`src/rtl/trilat_pkg.sv`:
```
// trilat_pkg: shared FSM state encoding, default geometry and datapath widths
// for the trilateration locator.
package trilat_pkg;

    typedef enum logic [2:0] {
        IDLE  = 3'd0,
        CHECK = 3'd1,
        ERR   = 3'd2,
        DIV_X = 3'd3,
        DIV_Y = 3'd4,
        DIV_C = 3'd5,
        DIV_R = 3'd6,
        DONE  = 3'd7
    } state_e;

    localparam int DEF_W        = 12;
    localparam int DEF_SIDE     = 75;
    localparam int DEF_XS3      = 37;
    localparam int DEF_YS3      = 66;
    localparam int DEF_MAX_DIST = 127;
    localparam int DEF_ROWS     = 8;
    localparam int DEF_COLS     = 8;

    // Numerator width and divider width coincide: one quotient bit per numerator bit.
    function automatic int calc_dw(input int w);
        return 2 * w + 3;
    endfunction

    localparam int NW = calc_dw(DEF_W);
    localparam int DW = NW;

endpackage

```
`src/rtl/trilat_locator_div.sv`:
```
// serial_div: unsigned restoring divider, one quotient bit per cycle; the start
// cycle already produces the first bit, so a division takes exactly DW cycles.
module serial_div #(
    parameter int DW = 27
) (
    input  logic          clk,
    input  logic          rst_n,
    input  logic          start,
    input  logic [DW-1:0] dividend,
    input  logic [DW-1:0] divisor,
    output logic [DW-1:0] quotient,
    output logic          done
);

    localparam int CNTW = $clog2(DW + 1);

    logic [DW-1:0]   rem_r;
    logic [DW-1:0]   quo_r;
    logic [DW-1:0]   dvs_r;
    logic [CNTW-1:0] cnt_r;
    logic            busy_r;
    logic            done_r;

    logic [DW-1:0]   src_rem_s;
    logic [DW-1:0]   src_quo_s;
    logic [DW-1:0]   src_dvs_s;
    logic [DW:0]     trial_s;
    logic [DW:0]     diff_s;
    logic [DW-1:0]   rem_nx_s;
    logic [DW-1:0]   quo_nx_s;

    // One restoring step, taken from fresh operands on start or from the running state
    always_comb begin
        src_rem_s = rem_r;
        src_quo_s = quo_r;
        src_dvs_s = dvs_r;
        if (start) begin
            src_rem_s = '0;
            src_quo_s = dividend;
            src_dvs_s = divisor;
        end else begin
            src_rem_s = rem_r;
        end
        trial_s = {src_rem_s, src_quo_s[DW-1]};
        diff_s  = trial_s - {1'b0, src_dvs_s};
        if (trial_s >= {1'b0, src_dvs_s}) begin
            rem_nx_s = diff_s[DW-1:0];
            quo_nx_s = {src_quo_s[DW-2:0], 1'b1};
        end else begin
            rem_nx_s = trial_s[DW-1:0];
            quo_nx_s = {src_quo_s[DW-2:0], 1'b0};
        end
    end

    // Divider state: load on start, then DW-1 further steps, done pulses after the last
    always_ff @(posedge clk or negedge rst_n) begin
        if (!rst_n) begin
            rem_r  <= '0;
            quo_r  <= '0;
            dvs_r  <= '0;
            cnt_r  <= '0;
            busy_r <= 1'b0;
            done_r <= 1'b0;
        end else if (start) begin
            rem_r  <= rem_nx_s;
            quo_r  <= quo_nx_s;
            dvs_r  <= src_dvs_s;
            cnt_r  <= CNTW'(DW - 1);
            busy_r <= 1'b1;
            done_r <= 1'b0;
        end else if (busy_r) begin
            rem_r <= rem_nx_s;
            quo_r <= quo_nx_s;
            cnt_r <= cnt_r - CNTW'(1);
            if (cnt_r == CNTW'(1)) begin
                busy_r <= 1'b0;
                done_r <= 1'b1;
            end else begin
                done_r <= 1'b0;
            end
        end else begin
            done_r <= 1'b0;
        end
    end

    assign quotient = quo_r;
    assign done     = done_r;

endmodule

```
`src/rtl/trilat_locator.sv`:
```
// trilat_locator: trilaterates x/y from three distances with one shared serial
// divider and maps the clamped point to a matrix cell. Build macro: TRILAT_LED_MASK_EN.
module trilat_locator
    import trilat_pkg::*;
#(
    parameter int W        = DEF_W,
    parameter int SIDE     = DEF_SIDE,
    parameter int XS3      = DEF_XS3,
    parameter int YS3      = DEF_YS3,
    parameter int MAX_DIST = DEF_MAX_DIST,
    parameter int ROWS     = DEF_ROWS,
    parameter int COLS     = DEF_COLS
) (
    input  logic                 clk,
    input  logic                 reset,
    input  logic                 in_valid,
    output logic                 in_ready,
    input  logic [W-1:0]         d1,
    input  logic [W-1:0]         d2,
    input  logic [W-1:0]         d3,
    output logic                 out_valid,
    input  logic                 out_ready,
    output logic [W-1:0]         x_pos,
    output logic [W-1:0]         y_pos,
    output logic [4:0]           col,
    output logic [4:0]           row,
    output logic                 out_clamped,
    output logic                 out_err,
    output logic [ROWS*COLS-1:0] led_mask
);

    localparam int NWL = calc_dw(W);
    localparam int LN  = ROWS * COLS;

    localparam logic [NWL-1:0] K_SIDE2  = NWL'(SIDE * SIDE);
    localparam logic [NWL-1:0] K_YOFF   = NWL'(XS3 * XS3 + YS3 * YS3);
    localparam logic [NWL-1:0] K_2XS3   = NWL'(2 * XS3);
    localparam logic [NWL-1:0] K_2SIDE  = NWL'(2 * SIDE);
    localparam logic [NWL-1:0] K_2YS3   = NWL'(2 * YS3);
    localparam logic [NWL-1:0] K_SIDE   = NWL'(SIDE);
    localparam logic [NWL-1:0] K_YS3    = NWL'(YS3);
    localparam logic [NWL-1:0] K_COLS   = NWL'(COLS);
    localparam logic [NWL-1:0] K_ROWS   = NWL'(ROWS);
    localparam logic [NWL-1:0] K_COLMAX = NWL'(COLS - 1);
    localparam logic [NWL-1:0] K_ROWMAX = NWL'(ROWS - 1);

    state_e         state_r;
    state_e         next_s;

    logic [W-1:0]   d1_r;
    logic [W-1:0]   d2_r;
    logic [W-1:0]   d3_r;
    logic [W-1:0]   x_r;
    logic [W-1:0]   y_r;
    logic [4:0]     col_r;
    logic [4:0]     row_r;
    logic           clx_r;
    logic           cly_r;
    logic           out_valid_r;
    logic           out_clamped_r;
    logic           out_err_r;

    logic [NWL-1:0] d1_e_s;
    logic [NWL-1:0] d2_e_s;
    logic [NWL-1:0] d3_e_s;
    logic [NWL-1:0] x_src_e_s;
    logic [NWL-1:0] nx_s;
    logic [NWL-1:0] ny_s;
    logic [NWL-1:0] dividend_s;
    logic [NWL-1:0] divisor_s;
    logic [NWL-1:0] quot_s;
    logic           div_start_s;
    logic           div_done_s;
    logic           in_bad_s;
    logic [W-1:0]   x_new_s;
    logic [W-1:0]   y_new_s;
    logic           x_clip_s;
    logic           y_clip_s;
    logic [4:0]     col_new_s;
    logic [4:0]     row_new_s;

    assign d1_e_s = {{(NWL-W){1'b0}}, d1_r};
    assign d2_e_s = {{(NWL-W){1'b0}}, d2_r};
    assign d3_e_s = {{(NWL-W){1'b0}}, d3_r};

    // Modular arithmetic in NWL bits; the MSB is the sign of the exact numerator.
    assign x_src_e_s = (state_r == DIV_X) ? {{(NWL-W){1'b0}}, x_new_s}
                                          : {{(NWL-W){1'b0}}, x_r};
    assign nx_s = d1_e_s * d1_e_s - d2_e_s * d2_e_s + K_SIDE2;
    assign ny_s = d1_e_s * d1_e_s - d3_e_s * d3_e_s + K_YOFF - K_2XS3 * x_src_e_s;

    assign in_bad_s = (d1_r == W'(0)) || (d2_r == W'(0)) || (d3_r == W'(0)) ||
                      (d1_r > W'(MAX_DIST)) || (d2_r > W'(MAX_DIST)) ||
                      (d3_r > W'(MAX_DIST));

    serial_div #(
        .DW (NWL)
    ) u_div (
        .clk      (clk),
        .rst_n    (reset),
        .start    (div_start_s),
        .dividend (dividend_s),
        .divisor  (divisor_s),
        .quotient (quot_s),
        .done     (div_done_s)
    );

    // Clamp the current quotient into coordinate and cell ranges
    always_comb begin
        x_new_s   = '0;
        x_clip_s  = 1'b0;
        y_new_s   = '0;
        y_clip_s  = 1'b0;
        col_new_s = '0;
        row_new_s = '0;
        if (nx_s[NWL-1]) begin
            x_clip_s = 1'b1;
        end else if (quot_s > K_SIDE) begin
            x_new_s  = W'(SIDE);
            x_clip_s = 1'b1;
        end else begin
            x_new_s  = quot_s[W-1:0];
        end
        if (ny_s[NWL-1]) begin
            y_clip_s = 1'b1;
        end else if (quot_s > K_YS3) begin
            y_new_s  = W'(YS3);
            y_clip_s = 1'b1;
        end else begin
            y_new_s  = quot_s[W-1:0];
        end
        if (quot_s > K_COLMAX) begin
            col_new_s = 5'(COLS - 1);
        end else begin
            col_new_s = quot_s[4:0];
        end
        if (quot_s > K_ROWMAX) begin
            row_new_s = 5'(ROWS - 1);
        end else begin
            row_new_s = quot_s[4:0];
        end
    end

    // Next state and divider launch; each division starts as the previous one reports done
    always_comb begin
        next_s      = state_r;
        div_start_s = 1'b0;
        dividend_s  = '0;
        divisor_s   = '0;
        case (state_r)
            IDLE: begin
                if (in_valid) begin
                    next_s = CHECK;
                end else begin
                    next_s = IDLE;
                end
            end
            CHECK: begin
                if (in_bad_s) begin
                    next_s = ERR;
                end else begin
                    next_s      = DIV_X;
                    div_start_s = 1'b1;
                    dividend_s  = nx_s[NWL-1] ? '0 : nx_s;
                    divisor_s   = K_2SIDE;
                end
            end
            ERR: next_s = DONE;
            DIV_X: begin
                if (div_done_s) begin
                    next_s      = DIV_Y;
                    div_start_s = 1'b1;
                    dividend_s  = ny_s[NWL-1] ? '0 : ny_s;
                    divisor_s   = K_2YS3;
                end else begin
                    next_s = DIV_X;
                end
            end
            DIV_Y: begin
                if (div_done_s) begin
                    next_s      = DIV_C;
                    div_start_s = 1'b1;
                    dividend_s  = {{(NWL-W){1'b0}}, x_r} * K_COLS;
                    divisor_s   = K_SIDE;
                end else begin
                    next_s = DIV_Y;
                end
            end
            DIV_C: begin
                if (div_done_s) begin
                    next_s      = DIV_R;
                    div_start_s = 1'b1;
                    dividend_s  = {{(NWL-W){1'b0}}, y_r} * K_ROWS;
                    divisor_s   = K_YS3;
                end else begin
                    next_s = DIV_C;
                end
            end
            DIV_R: begin
                if (div_done_s) begin
                    next_s = DONE;
                end else begin
                    next_s = DIV_R;
                end
            end
            DONE: begin
                if (out_valid_r && out_ready) begin
                    next_s = IDLE;
                end else begin
                    next_s = DONE;
                end
            end
            default: next_s = IDLE;
        endcase
    end

    // State register
    always_ff @(posedge clk or negedge reset) begin
        if (!reset) begin
            state_r <= IDLE;
        end else begin
            state_r <= next_s;
        end
    end

    // Operand capture and result registers
    always_ff @(posedge clk or negedge reset) begin
        if (!reset) begin
            d1_r          <= '0;
            d2_r          <= '0;
            d3_r          <= '0;
            x_r           <= '0;
            y_r           <= '0;
            col_r         <= '0;
            row_r         <= '0;
            clx_r         <= 1'b0;
            cly_r         <= 1'b0;
            out_valid_r   <= 1'b0;
            out_clamped_r <= 1'b0;
            out_err_r     <= 1'b0;
        end else begin
            if (state_r == IDLE && in_valid) begin
                d1_r <= d1;
                d2_r <= d2;
                d3_r <= d3;
            end
            case (state_r)
                ERR: begin
                    out_err_r     <= 1'b1;
                    out_clamped_r <= 1'b0;
                    out_valid_r   <= 1'b1;
                end
                DIV_X: begin
                    if (div_done_s) begin
                        x_r   <= x_new_s;
                        clx_r <= x_clip_s;
                    end
                end
                DIV_Y: begin
                    if (div_done_s) begin
                        y_r   <= y_new_s;
                        cly_r <= y_clip_s;
                    end
                end
                DIV_C: begin
                    if (div_done_s) begin
                        col_r <= col_new_s;
                    end
                end
                DIV_R: begin
                    if (div_done_s) begin
                        row_r         <= row_new_s;
                        out_clamped_r <= clx_r | cly_r;
                        out_err_r     <= 1'b0;
                    end
                end
                DONE: begin
                    // Valid results spend one settling cycle in DONE before presenting
                    if (!out_valid_r) begin
                        out_valid_r <= 1'b1;
                    end else if (out_ready) begin
                        out_valid_r <= 1'b0;
                    end
                end
                default: ;
            endcase
        end
    end

`ifdef TRILAT_LED_MASK_EN
    logic [LN-1:0] led_r;
    logic [LN-1:0] one_hot_s;

    assign one_hot_s = LN'(1) << (int'(row_new_s) * COLS + int'(col_r));

    // LED cell register, refreshed only by valid results
    always_ff @(posedge clk or negedge reset) begin
        if (!reset) begin
            led_r <= '0;
        end else if (state_r == DIV_R && div_done_s) begin
            led_r <= one_hot_s;
        end
    end

    assign led_mask = led_r;
`else
    assign led_mask = '0;
`endif

    assign in_ready    = (state_r == IDLE);
    assign out_valid   = out_valid_r;
    assign x_pos       = x_r;
    assign y_pos       = y_r;
    assign col         = col_r;
    assign row         = row_r;
    assign out_clamped = out_clamped_r;
    assign out_err     = out_err_r;

endmodule

```
`config.mk`:
```
export PLATFORM = asap7
export DESIGN_NAME = trilat_locator
export DESIGN_NICKNAME = d
export VERILOG_FILES = /design/src/rtl/trilat_pkg.sv /design/src/rtl/trilat_locator_div.sv /design/src/rtl/trilat_locator.sv
export SDC_FILE = /design/constraint.sdc
export NUM_CORES = 1
export LEC_CHECK = 0
export ABC_AREA = 1
export BUFFER_PORTS_ARGS = -buffer_cell BUFx3_ASAP7_75t_R
export CAP_MARGIN = 20
export CORE_ASPECT_RATIO = 1.75
export CORE_UTILIZATION = 63
export CORNER = BC
export DETAILED_ROUTE_END_ITERATION = 8
export GPL_TIMING_DRIVEN = 1
export PLACE_DENSITY = 0.9
export SYNTH_ARGS = -nofsm -noshare
export SYNTH_HDL_FRONTEND = slang
export SYNTH_SLANG_ARGS = --single-unit
```
`constraint.sdc`:
```
# times in ps, capacitances in fF
create_clock -name clk -period 1340 [get_ports clk]
set_input_delay 134 -clock clk [delete_from_list [all_inputs] [get_ports clk]]
set_output_delay 134 -clock clk [all_outputs]
set_load 0.5 [all_outputs]
```
* Yosys cells after proc, flatten, opt, wreduce, memory -nomap -nowiden
Cells that the tools add are included.
** Storage, ports and cells
- Word-level logic and storage cells :: 124
- Output and inout port bits :: 102
- Flip-flop bits (word level) :: 166
** Cells by class
- Magnitude comparators :: 7
- Equal/unequal tests :: 9
- Bitwise logic cells :: 1
- Multiply operators :: 4
- Reduce and logical (&&, ||, !) cells :: 20
- Add/subtract/negate cells :: 7
- Muxes and demuxes :: 57
** Operators by type and width (count)
- 2-to-1 mux 27 bit :: 8
- 2-to-1 mux 26 bit :: 4
- one-hot mux 26 bit (4 select lines) :: 1
- multiplier 12 x 12 -> 24 bit :: 3
- 2-to-1 mux 12 bit :: 5
- > comparator 27 x 7 -> 1 bit (second input constant) :: 2
- > comparator 12 x 7 -> 1 bit (second input constant) :: 3
- zero test 12 bit :: 3
- one-hot mux 8 bit (4 select lines) :: 1
- 2-to-1 mux 15 bit :: 2
- greater-or-equal comparator 28 x 27 -> 1 bit :: 1
- adder 27 x 13 -> 27 bit (second input constant) :: 1
- > comparator 27 x 3 -> 1 bit (second input constant) :: 1
- subtractor 26 x 20 -> 27 bit :: 1
- subtractor 27 x 24 -> 27 bit :: 1
- subtractor 27 bit :: 1
- adder 25 x 14 -> 26 bit (second input constant) :: 1
- subtractor 24 x 24 -> 25 bit :: 1
- one-hot mux 3 bit (8 select lines) :: 1
- 2-to-1 mux 1 bit :: 21
- multiplier 6 x 12 -> 18 bit (first input constant) :: 1
- 2-to-1 mux 8 bit :: 2
- 2-to-1 mux 5 bit :: 3
- 2-to-1 mux 7 bit :: 2
- 16 further kinds :: 35

* Longest topological paths before layout
Gate-level depths: netlist of the first run.
- Depth in word-level cells :: 15
- Gate-level depth with buffers :: 61
- Mapped depth without buffers :: 59

* Cells and area by module
From an unflattened synthesis of the first run, not the netlist that was laid out.
** Unflattened totals
- Cell total of the unflattened synthesis :: 3391
- Area, all modules :: 380.523 um2
** By module, submodules not included
- trilat_locator :: cells each 2466, area an instance 269.278 um2, instances 1
- serial_div :: cells each 925, area an instance 111.245 um2, instances 1

* Least setup slack after synthesis of the first run
OpenSTA, ideal clock, no wires.
- Path type :: register to register
- Start point :: register d1_r[7]
- End point :: register u_div.quo_r[7], in the netlist u_div.quotient[7]
- Path slack :: 50.3 ps
- Buffers on the path :: 3
- Cell stages (with the launch flop) :: 55
- Clock period less this slack :: 1289.7 ps
- Setup time :: 7.0 ps
- Arrival :: 1282.7 ps
- Cell sequence :: DFFASRHQNx1 -> BUFx2 -> INVx1 -> NAND2x1 -> FAx1 -> INVx1 -> FAx1 -> FAx1 -> INVx1 -> FAx1 -> INVx1 -> FAx1 -> XOR2x2 -> AND2x2 -> AO221x1 -> XOR2x2 -> FAx1 -> INVx1 -> [... 19 more ...] -> BUFx2 -> FAx1 -> XOR2x2 -> FAx1 -> FAx1 -> INVx1 -> XOR2x2 -> FAx1 -> INVx1 -> MAJx2 -> AO21x1 -> NAND3x1 -> NOR3x2 -> AOI21x1 -> AOI21x1 -> BUFx6f -> AOI21x1 -> OAI22x1
** Between the ends
- Word-level cells in the longest chain between the ends :: 13
** Ends and longest elaborated chain
- from (decl) :: RTL line trilat_locator.sv:50 : logic [W-1:0] d1_r;
- from (signal assigned) :: RTL line trilat_locator.sv:229 : d1_r <= '0;
- from (signal assigned) :: RTL line trilat_locator.sv:243 : d1_r <= d1;
- multiplier 12 x 12 -> 24 bit :: RTL line trilat_locator.sv:89, trilat_locator.sv:90
- subtractor 27 x 24 -> 27 bit :: RTL line trilat_locator.sv:89 : assign nx_s = d1_e_s * d1_e_s - d2_e_s * d2_e_s + K_SIDE2;
- adder 27 x 13 -> 27 bit :: RTL line trilat_locator.sv:89
- 2-to-1 mux 12 bit :: RTL line trilat_locator.sv:116 : if (nx_s[NWL-1]) begin
- 2-to-1 mux 12 bit :: RTL line trilat_locator.sv:87 : assign x_src_e_s = (state_r == DIV_X) ? {{(NWL-W){1'b0}}, x_new_s}
- multiplier 6 x 12 -> 18 bit :: RTL line trilat_locator.sv:90 : assign ny_s = d1_e_s * d1_e_s - d3_e_s * d3_e_s + K_YOFF - K_2XS3 * x_src_e_s;
- subtractor 26 x 20 -> 27 bit :: RTL line trilat_locator.sv:90
- 2-to-1 mux 26 bit :: RTL line trilat_locator.sv:173 : dividend_s = ny_s[NWL-1] ? '0 : ny_s;
- 2-to-1 mux 26 bit :: RTL line trilat_locator.sv:170 : if (div_done_s) begin
- one-hot mux 26 bit (4 select lines) :: RTL line trilat_locator.sv:150 : case (state_r)
- 2-to-1 mux 27 bit :: RTL line trilat_locator_div.sv:37 : if (start) begin
- 2-to-1 mux 27 bit :: RTL line trilat_locator_div.sv:71 : end else if (busy_r) begin
- 2-to-1 mux 27 bit :: RTL line trilat_locator_div.sv:64 : end else if (start) begin
- to (signal assigned) :: RTL line trilat_locator_div.sv:66 : quo_r <= quo_nx_s;
- to (signal assigned) :: RTL line trilat_locator_div.sv:73 : quo_r <= quo_nx_s;
- to (decl) :: RTL line trilat_locator_div.sv:18 : logic [DW-1:0] quo_r;
Parallel ways exist; a longest one is shown, timed or not. The select of a mux whose other input is x is not followed.
A chain may end at the register's enable or synchronous reset.

* Final worst setup path of the first run
- Start point :: register d1_r[10]
- End point :: register u_div.quo_r[13], in the netlist u_div.quotient[13]
The elaborated chain is that of the path after synthesis.

==> qor.txt, run 1 <==
TritonCTS Buffers: 17
Largest stage delay, worst path: 46 ps
Seq/Total Area, Yosys: 0.170
Core ar.: 534 µm²
Final TNS setup: 0 ps
DIE WIDTH: 19.5 µm
CP endpoint kind: flip-flop
Crit path kind: reg -> reg
ANT nets after route: 0
First-pass GRT wire length: 12.0 mm
Final Hold Violating Endpoints: 0
DRC: 0
Worst-path fanout max: 15
1st-pass router iterations: 4
Global route overflow: 0
Synthesized area per cell: 0.116 µm²
N_diodes: 0
Site Rows: 113
Main flop type after synthesis: DFFASRHQNx1
Most used cell, CP: FAx1
Area grow syn2layout: 7.07%
H-tree depth: 4
DP Wirelength: 6.28 mm
R2R Setup Slk: 24 ps
Max Clk Rate: 0.760 GHz
Area share of the largest cell type after synthesis: 0.170
Die area: 639 µm²
CTS Hold Bufs: 0
Vias in the first global route: 24,800
Initial DRC Count: 632
Largest net degree at the start of global routing: 90
# Max-Cap Violations: 0
Maximum clock path buffer count: 2
Largest cells by area after synthesis: DFFASRHQNx1, FAx1, XOR2x2
DR WL/cell: 2.28 µm
CTS tree: done
Hold WS: 39.4 ps
CP required: 1393 ps
RSZ-0062 raised after global routing: true
Syn Inst Count: 2,932
CP arrival: 1369 ps
CP Launch Type: flip-flop
Gr usage total: 0.145
Total number of vias: 24,900
Distinct cells, synth: 43
Nets@finish: 3,392
Period minus WS final: 1316 ps
Tcrit/Tclk final: 0.982
Slew of the pin with the lowest slew margin: 241 ps
CP max-delay cell: FAx1
Clock transition at path regs: 12 ps
Hold Path Class: reg -> reg
Fin util: 0.681
I/O Buffers: 63
Max_slew headroom: 0.246
Post-Route WL: 7.68 mm
Clock skew: 6.74 ps
Post-synth top area cell: DFFASRHQNx1
Fillcell total: 2,303
# setup viols final: 0
Slew Limit Fails: 0
CTS Sinks: 152
Starting density of the core: 0.636
Synth Register Bits: 152
Yosys Warn Count: 1
Num ports: 142
Synth async-reset ratio: 1.00
Status: completed
Worst-skew pair later-pin latency: 65 ps
Share of cells above drive strength 1: 0.232
Via/cell ratio: 7.39
Root buffer cell: BUFx8
Post-Synthesis Cell Area: 339 µm²
Die Y: 32.7 µm
RePlAce Congestion: 0.687
## critical path, delay by kind of cell, from the launching register on
family	cells	cell delay (ps)
adder cells (fa/ha/maj)	12	430
AND/OR/NAND/NOR	7	106
XOR/XNOR	8	224
AO/OA/AOI/OAI	16	262
flip-flops	1	45
buffers and inverters	13	217
## layout make-up
class | instances | area [µm²] | share of cell area
Tap cell | 226 | 6.59 | 0.0181
Inverter | 593 | 26.2 | 0.0721
Clock buffer | 19 | 5.72 | 0.0157
Tie cell | 231 | 10.1 | 0.0278
Multi-Input combinational cell | 2007 | 242 | 0.666
Timing Repair Buffer | 128 | 11.8 | 0.0323
Clock inverter | 13 | 3.31 | 0.00910
Sequential cell | 152 | 57.6 | 0.159
## state kept, by name (all words and copies together) (netlist names), 3 cells and up
name	cells
col	3
d1_r	12
d2_r	12
d3_r	12
row	3
state_r	3
u_div.cnt_r	5
u_div.dvs_r	27
u_div.quotient	27
u_div.rem_r	27
x_pos	7
y_pos	7
## stage by stage
stage,worst slack [ps],cell area [µm²],cells
after global placement,11.6,351,3302
final,24.5,364,3369
after floorplan,50.3,350,3161
after detailed placement,-9.39,351,3302
after CTS,0.660,361,3345
after global routing,-14.1,364,3369
## cells in the mapped netlist (4+ instances only)
cell / n
OAI21x1: 88
XNOR2x2: 59
AND4x1: 21
AOI21x1: 100
OR2x2: 18
AO221x1: 15
INVx3: 4
OAI22x1: 41
XOR2x2: 263
AO32x1: 28
OR3x1: 4
AND5x1: 11
OA21x2: 51
AO21x1: 228
NAND2x2: 4
NOR2x1: 368
FAx1: 222
NOR3x1: 7
AND3x1: 90
AND2x2: 117
OA211x2: 6
DFFASRHQNx1: 152
BUFx2: 169
AOI22x1: 9
INVx1: 582
OR4x1: 6
AO22x1: 16
INVx2: 6
OR5x1: 7
MAJx2: 30
XOR2x1: 6
BUFx6f: 7
NAND3x1: 17
NAND2x1: 168
## per-layer routing
metal	share of wire	up-vias	GRT usage	routed length (µm)
M7	0.010	-	0.0104	78
M6	0.0018	24	0.000390	14
M5	0.058	29	0.0602	446
M4	0.10	375	0.0276	772
M3	0.59	1948	0.360	4540
M2	0.24	13800	0.241	1820
M1	-	8754	-	-
## kinds of logic after synthesis
family	after synthesis	share of synthesized area
buffers and inverters	771	0.117
other	2	0.000258
adder cells (fa/ha/maj)	252	0.145
AND/OR/NAND/NOR	842	0.227
AO/OA/AOI/OAI	585	0.186
XOR/XNOR	328	0.155
flip-flops	152	0.170
## worst paths after layout
path | start | endpoint | depth (start not counted)
setup / recovery | d1_r[10] | u_div.quotient[13] | 56
hold / removal | clx_r | clx_r | 1
setup reg to reg | d1_r[10] | u_div.quotient[13] | 56
hold reg to reg | clx_r | clx_r | 1
max in group asynchronous | reset | u_div.dvs_r[19] | 2
min in group asynchronous | reset | col[0] | 1
## placed cells by master (no fill, tap or decap), drive strengths merged, types with 90 or more instances in the layout
cell       instances
FA               222
AND3              90
XOR2             269
AO21             228
AOI21            100
BUF              147
AND2             117
DFFASRHQN        152
NAND2            172
INV              597
NOR2             371
TIEHI            153
## timing repair
item / 4_1_cts / 5_1_grt
endpoints found under the setup margin: 30 / 32
resized for setup: 0 / 11
setup buffers: 11 / 23
pin swaps: 10 / 25
Power of run 1 is left out: the tool's default activity adds up to more than one toggle a clock period on the data nets, which glitch-free logic cannot reach.
==> inputs of run 2 (changes only) <==
--- a/config.mk
+++ b/config.mk
@@ -9,11 +9,13 @@
 export BUFFER_PORTS_ARGS = -buffer_cell BUFx3_ASAP7_75t_R
 export CAP_MARGIN = 20
 export CORE_ASPECT_RATIO = 1.75
-export CORE_UTILIZATION = 63
+export CORE_UTILIZATION = 64
 export CORNER = BC
 export DETAILED_ROUTE_END_ITERATION = 8
 export GPL_TIMING_DRIVEN = 1
-export PLACE_DENSITY = 0.9
+export PLACE_DENSITY = 0.91
 export SYNTH_ARGS = -nofsm -noshare
 export SYNTH_HDL_FRONTEND = slang
+export SYNTH_HIERARCHICAL = 1
+export SYNTH_MINIMUM_KEEP_SIZE = 0
 export SYNTH_SLANG_ARGS = --single-unit
==> run 2 against run 1 <==
  * Final cell count is 16% higher
  * Non-clock buffer count is 58 higher
  * Critical path depth is 5 higher
  * Clock-buffer cell count stayed put
  * Critical endpoint is now u_div/quotient[22]
  * Via count is 11% higher
  * Utilization is 1.3 points higher
  * Synthesized cell count is 16% higher
  * Sequential share of layout area is 1.8 points lower
  * Clock skew is 0.31 ps lower
  * Sequential cell count stayed put
  * Routed wire length is 9.1% higher
  * Maximum frequency is 0.86% lower
==> qor.txt, run 2 <==
CP Launch Type: flip-flop
R2R cell count: 61
Starting density of the core: 0.645
Status: completed
Clock skew: 6.44 ps
Slew Limit Fails: 0
Largest cells by area after synthesis: DFFASRHQNx1, FAx1, XOR2x2
Yosys Warn Count: 33
Synth cell count leaders: INVx1, NOR2x1, NAND2x1
DR WL M4: 815 µm
Commonest non-fill, non-tap cell in the layout: INVx1
Worst setup path startpoint: d1_r[9]
Post-synth top area cell: DFFASRHQNx1
CP delay by family, top: adder cells
Via/cell ratio: 7.06
Most frequent cells in the layout: INVx1, NOR2x1, NAND2x1
Hold Path Class: reg -> reg
Worst-path fanout max: 7
First-pass GRT wire length: 12.9 mm
Gr usage total: 0.143
Fin util: 0.694
Largest stage delay, worst path: 55 ps
Site Rows: 119
Num ports: 142
DIE WIDTH: 20.4 µm
Most used cell, CP: FAx1
Syn Inst Count: 3,391
Synth async-reset ratio: 1.00
Crit path kind: reg -> reg
Worst-skew pair later-pin latency: 64 ps
Area share of the largest cell type after synthesis: 0.151
Tcrit/Tclk final: 0.990
DRC: 0
Most instantiated library cell after synthesis: INVx1
I/O Buffers: 63
DP Wirelength: 6.84 mm
Die area: 700 µm²
Total number of vias: 27,700
Seq/Total Area, Yosys: 0.151
Clock transition at path regs: 12 ps
DR WL/cell: 2.14 µm
Max Clk Rate: 0.754 GHz
Distinct cells, synth: 47
Worst flop-to-flop path endpoint: u_div/quotient[22]
Initial DRC Count: 506
Vias in the first global route: 27,000
Post-Route WL: 8.38 mm
Worst reg2reg path startpoint: d1_r[9]
# Max-Cap Violations: 0
Post-Synthesis Cell Area: 381 µm²
Max_slew headroom: 0.296
CP required: 1395 ps
Core ar.: 590 µm²
CP endpoint kind: flip-flop
Die Y: 34.3 µm
WP buf/inv: 13
CTS Sinks: 152
Slew of the pin with the lowest slew margin: 225 ps
Largest net degree at the start of global routing: 105
Synthesized area per cell: 0.112 µm²
Period minus WS final: 1327 ps
ANT nets after route: 0
Synth Register Bits: 152
TritonCTS Buffers: 17
CP arrival: 1382 ps
M2 WL: 1.97 mm
Nets@finish: 3,940
M3 wire length: 4.91 mm
CP max-delay cell: DFFASRHQNx1
# setup viols final: 0
Final Hold Violating Endpoints: 0
Area grow syn2layout: 7.54%
Global route overflow: 0
Share of cells above drive strength 1: 0.224
Root buffer cell: BUFx8
Stages on worst setup path: 61
RePlAce Congestion: 0.635
Main flop type after synthesis: DFFASRHQNx1
CTS tree: done
N_diodes: 0
CP endpoint: u_div/quotient[22]
Maximum clock path buffer count: 2
1st-pass router iterations: 4
H-tree depth: 4
CTS Hold Bufs: 0
R2R Setup Slk: 13 ps
## run 2: cell count changes in the layout (fill, tap and decap cells not counted), sizes merged, moves of 58 or more
cell,previous run,this run
BUF,147,205
AOI21,100,178
NAND2,172,325
AO21,228,138
INV,597,747
OAI21,88,228
## run 2: final cells by class
cell class / count / area, µm²
clock inverter: 13 / 1.94
tap: 238 / 6.94
inverter: 737 / 32.6
timing repair buffer: 186 / 17.6
sequential: 152 / 57.6
fill: 2536 / 181
tie: 256 / 11.2
multi-input combinational: 2320 / 276
clock buffer: 19 / 5.55
## run 2: worst min-delay path by stage
stage               startpoint        to  slack, ps  cells past startpoint
global placement      y_pos[6]  y_pos[6]         39                      1
floorplan             y_pos[1]  y_pos[1]         38                      1
CTS                   y_pos[6]  y_pos[6]         40                      1
global route          y_pos[6]  y_pos[6]         41                      1
finish                y_pos[6]  y_pos[6]         41                      1
detailed placement    y_pos[6]  y_pos[6]         40                      1
## run 2: cells by family after synthesis
family                     Yosys count  share of synthesized area
DFF                                152                      0.151
other                                3                   0.000345
adders and majority gates          255                      0.132
and+or+nand+nor                   1105                      0.272
buffers and inverters              916                      0.125
AOI/OAI and AO/OA                  674                      0.199
xor gates and xnor gates           286                      0.121
## run 2: per-stage QoR
step	setup TNS, ps	hold slack (ps)	instances	setup WS, ps	cell area [µm²]
after detailed placement	-671	39.7	3815	-39.6	394
after global placement	-144	39.1	3812	-15.5	394
after global routing	-592	41.2	3921	-28.6	409
final	0	40.7	3921	13.1	409
after CTS	0	40.3	3863	6.36	403
after floorplan	-697	37.9	3644	-33.9	393
## run 2: per-layer routing
metal / share of wire / track usage / vias up
M7: 0.0048 / 0.00416 / -
M6: 0.00012 / 0.000181 / 8
M5: 0.076 / 0.0671 / 12
M4: 0.097 / 0.0263 / 346
M3: 0.59 / 0.352 / 1943
M2: 0.24 / 0.239 / 15200
M1: - / - / 10100
## run 2: repair_timing
item | in CTS | in global routing
gates resized for setup | 5 | 19
setup buffers | 16 | 55
pin swaps | 10 | 63
gates cloned | 0 | 2
endpoints found under the setup margin | 25 | 31
Power of run 2 is left out for the same reason.
==> inputs of run 3 (changes only) <==
--- a/config.mk
+++ b/config.mk
@@ -8,11 +8,11 @@
 export ABC_AREA = 1
 export BUFFER_PORTS_ARGS = -buffer_cell BUFx3_ASAP7_75t_R
 export CAP_MARGIN = 20
-export CORE_ASPECT_RATIO = 1.75
 export CORE_UTILIZATION = 64
 export CORNER = BC
 export DETAILED_ROUTE_END_ITERATION = 8
 export GPL_TIMING_DRIVEN = 1
+export MAX_ROUTING_LAYER = M5
 export PLACE_DENSITY = 0.91
 export SYNTH_ARGS = -nofsm -noshare
 export SYNTH_HDL_FRONTEND = slang
==> run 3 against run 2 <==
  * The flow now finishes with violations (max-slew violations, negative setup slack)
  * Sequential share of layout area is essentially flat
  * Non-clock buffer count rose by 7
  * Die area down 0.55%
  * Final cell count shrank 1.3%
  * Critical endpoint is now u_div/quotient[10]
==> qor.txt, run 3 (synthesis gave the netlist of run 2 again) <==
Starting density of the core: 0.643
Maximum clock path buffer count: 2
Fillcell total: 2,454
RePlAce Congestion: 0.666
I/O Buffers: 63
RSZ-0062 raised after global routing: true
Period minus WS final: 1344 ps
CP endpoint kind: flip-flop
TritonCTS Buffers: 17
Largest net degree at the start of global routing: 113
Slew of the pin with the lowest slew margin: 341 ps
CP delay by family, top: compound AO/OA/AOI/OAI gates
CTS Hold Bufs: 0
CP Launch Type: flip-flop
Area grow syn2layout: 7.56%
Most frequent cells in the layout: INVx1, NOR2x1, NAND2x1
DR WL/cell: 2.08 µm
Max_slew headroom: -0.0647
Area occupied by multi-input gates: 276 µm²
H-tree depth: 4
Crit path kind: reg -> reg
CP max-delay cell: FAx1
DIE WIDTH: 26.4 µm
CTS Sinks: 152
1st-pass router iterations: 5
Post-Route WL: 8.03 mm
Clock skew: 11.6 ps
Slew Limit Fails: 22
Hold Path Class: reg -> reg
DRC: 0
ANT nets after route: 0
Largest stage delay, worst path: 52 ps
Violated checks: max-slew violations, negative setup slack
Via/cell ratio: 7.13
Share of cells above drive strength 1: 0.226
CP required: 1396 ps
CP arrival: 1400 ps
Placed instance count: 3,763
Die Y: 26.4 µm
Tcrit/Tclk final: 1.00
Die area: 696 µm²
Core ar.: 592 µm²
CTS tree: done
Total number of vias: 27,600
Non-filler cells, final: 3,870
Final Hold Violating Endpoints: 0
Gr usage total: 0.177
N_diodes: 0
Max Clk Rate: 0.744 GHz
Global route overflow: 0
Sequential cell area: 57.6 µm²
Status: finished, violations left
Worst-skew pair later-pin latency: 66 ps
Final worst slack: -4.29 ps
Worst-path fanout max: 10
Root buffer cell: BUFx8
Clock transition at path regs: 11 ps
Initial DRC Count: 688
Num ports: 142
First-pass GRT wire length: 12.5 mm
# setup viols final: 17
Commonest non-fill, non-tap cell in the layout: INVx1
Nets@finish: 3,947
DP Wirelength: 6.43 mm
WP buf/inv: 12
# Max-Cap Violations: 0
Site Rows: 90
Vias in the first global route: 25,700
## run 3: worst register-to-register path: cells and delay by family (launching register included)
family	cells	stage delay, ps
buffers and inverters	12	214
XOR/XNOR	5	151
AND/OR/NAND/NOR	13	179
flip-flops	1	42
AO/OA/AOI/OAI	21	377
adder cells (fa/ha/maj)	10	372
## run 3: metrics by stage
| stage | hold slack [ps] | instance area, µm² | util | setup slack [ps] | setup TNS (ps) |
|---|---|---|---|---|---|
| 2_1_floorplan | 37.9 | 393 | - | -33.9 | -697 |
| 3_3_place_gp | 39.6 | 393 | 0.663 | -17.1 | -236 |
| 3_5_place_dp | 38.9 | 393 | 0.665 | -44.5 | -804 |
| 4_1_cts | 40.0 | 403 | 0.682 | 0.0161 | 0 |
| 5_1_grt | 40.7 | 409 | 0.692 | -37.6 | -786 |
| 6_report | 39.5 | 409 | 0.692 | -4.29 | -39.5 |
## run 3: per-layer routing
layer | global-route usage | wire length [µm] | vias up
M1 | - | - | 10200
M2 | 0.299 | 2350 | 15200
M3 | 0.298 | 4350 | 2049
M4 | 0.0356 | 1130 | 201
M5 | 0.0242 | 193 | 0
M6 | - | 0 | 0
M7 | - | 0 | -
## run 3: layout make-up
type	count	share of cell area
clock buffers	20	0.0141
clock inverters	12	0.00698
inverters	737	0.0795
multi-input cells	2320	0.674
flip-flops and latches	152	0.141
well taps	180	0.0128
tie cells	256	0.0274
repair buffers	193	0.0440
## run 3: path summary, 6_finish.rpt
check / start / to / cells past startpoint / slack [ps]
max: d1_r[2] / u_div/quotient[10] / 61 / -4
min: y_pos[1] / y_pos[1] / 1 / 40
max reg2reg: d1_r[2] / u_div/quotient[10] / 61 / -4
min reg2reg: y_pos[1] / y_pos[1] / 1 / 40
max in group asynchronous: reset / d1_r[1] / 2 / 1135
min in group asynchronous: reset / u_div/rem_r[12] / 1 / 82
## run 3: repair_timing
item	4_1_cts	5_1_grt
gates resized for setup	3	13
gates cloned	1	1
setup buffers	13	60
pin swaps	11	70
endpoints found under the setup margin	24	32
Power of run 3 is left out for the same reason.
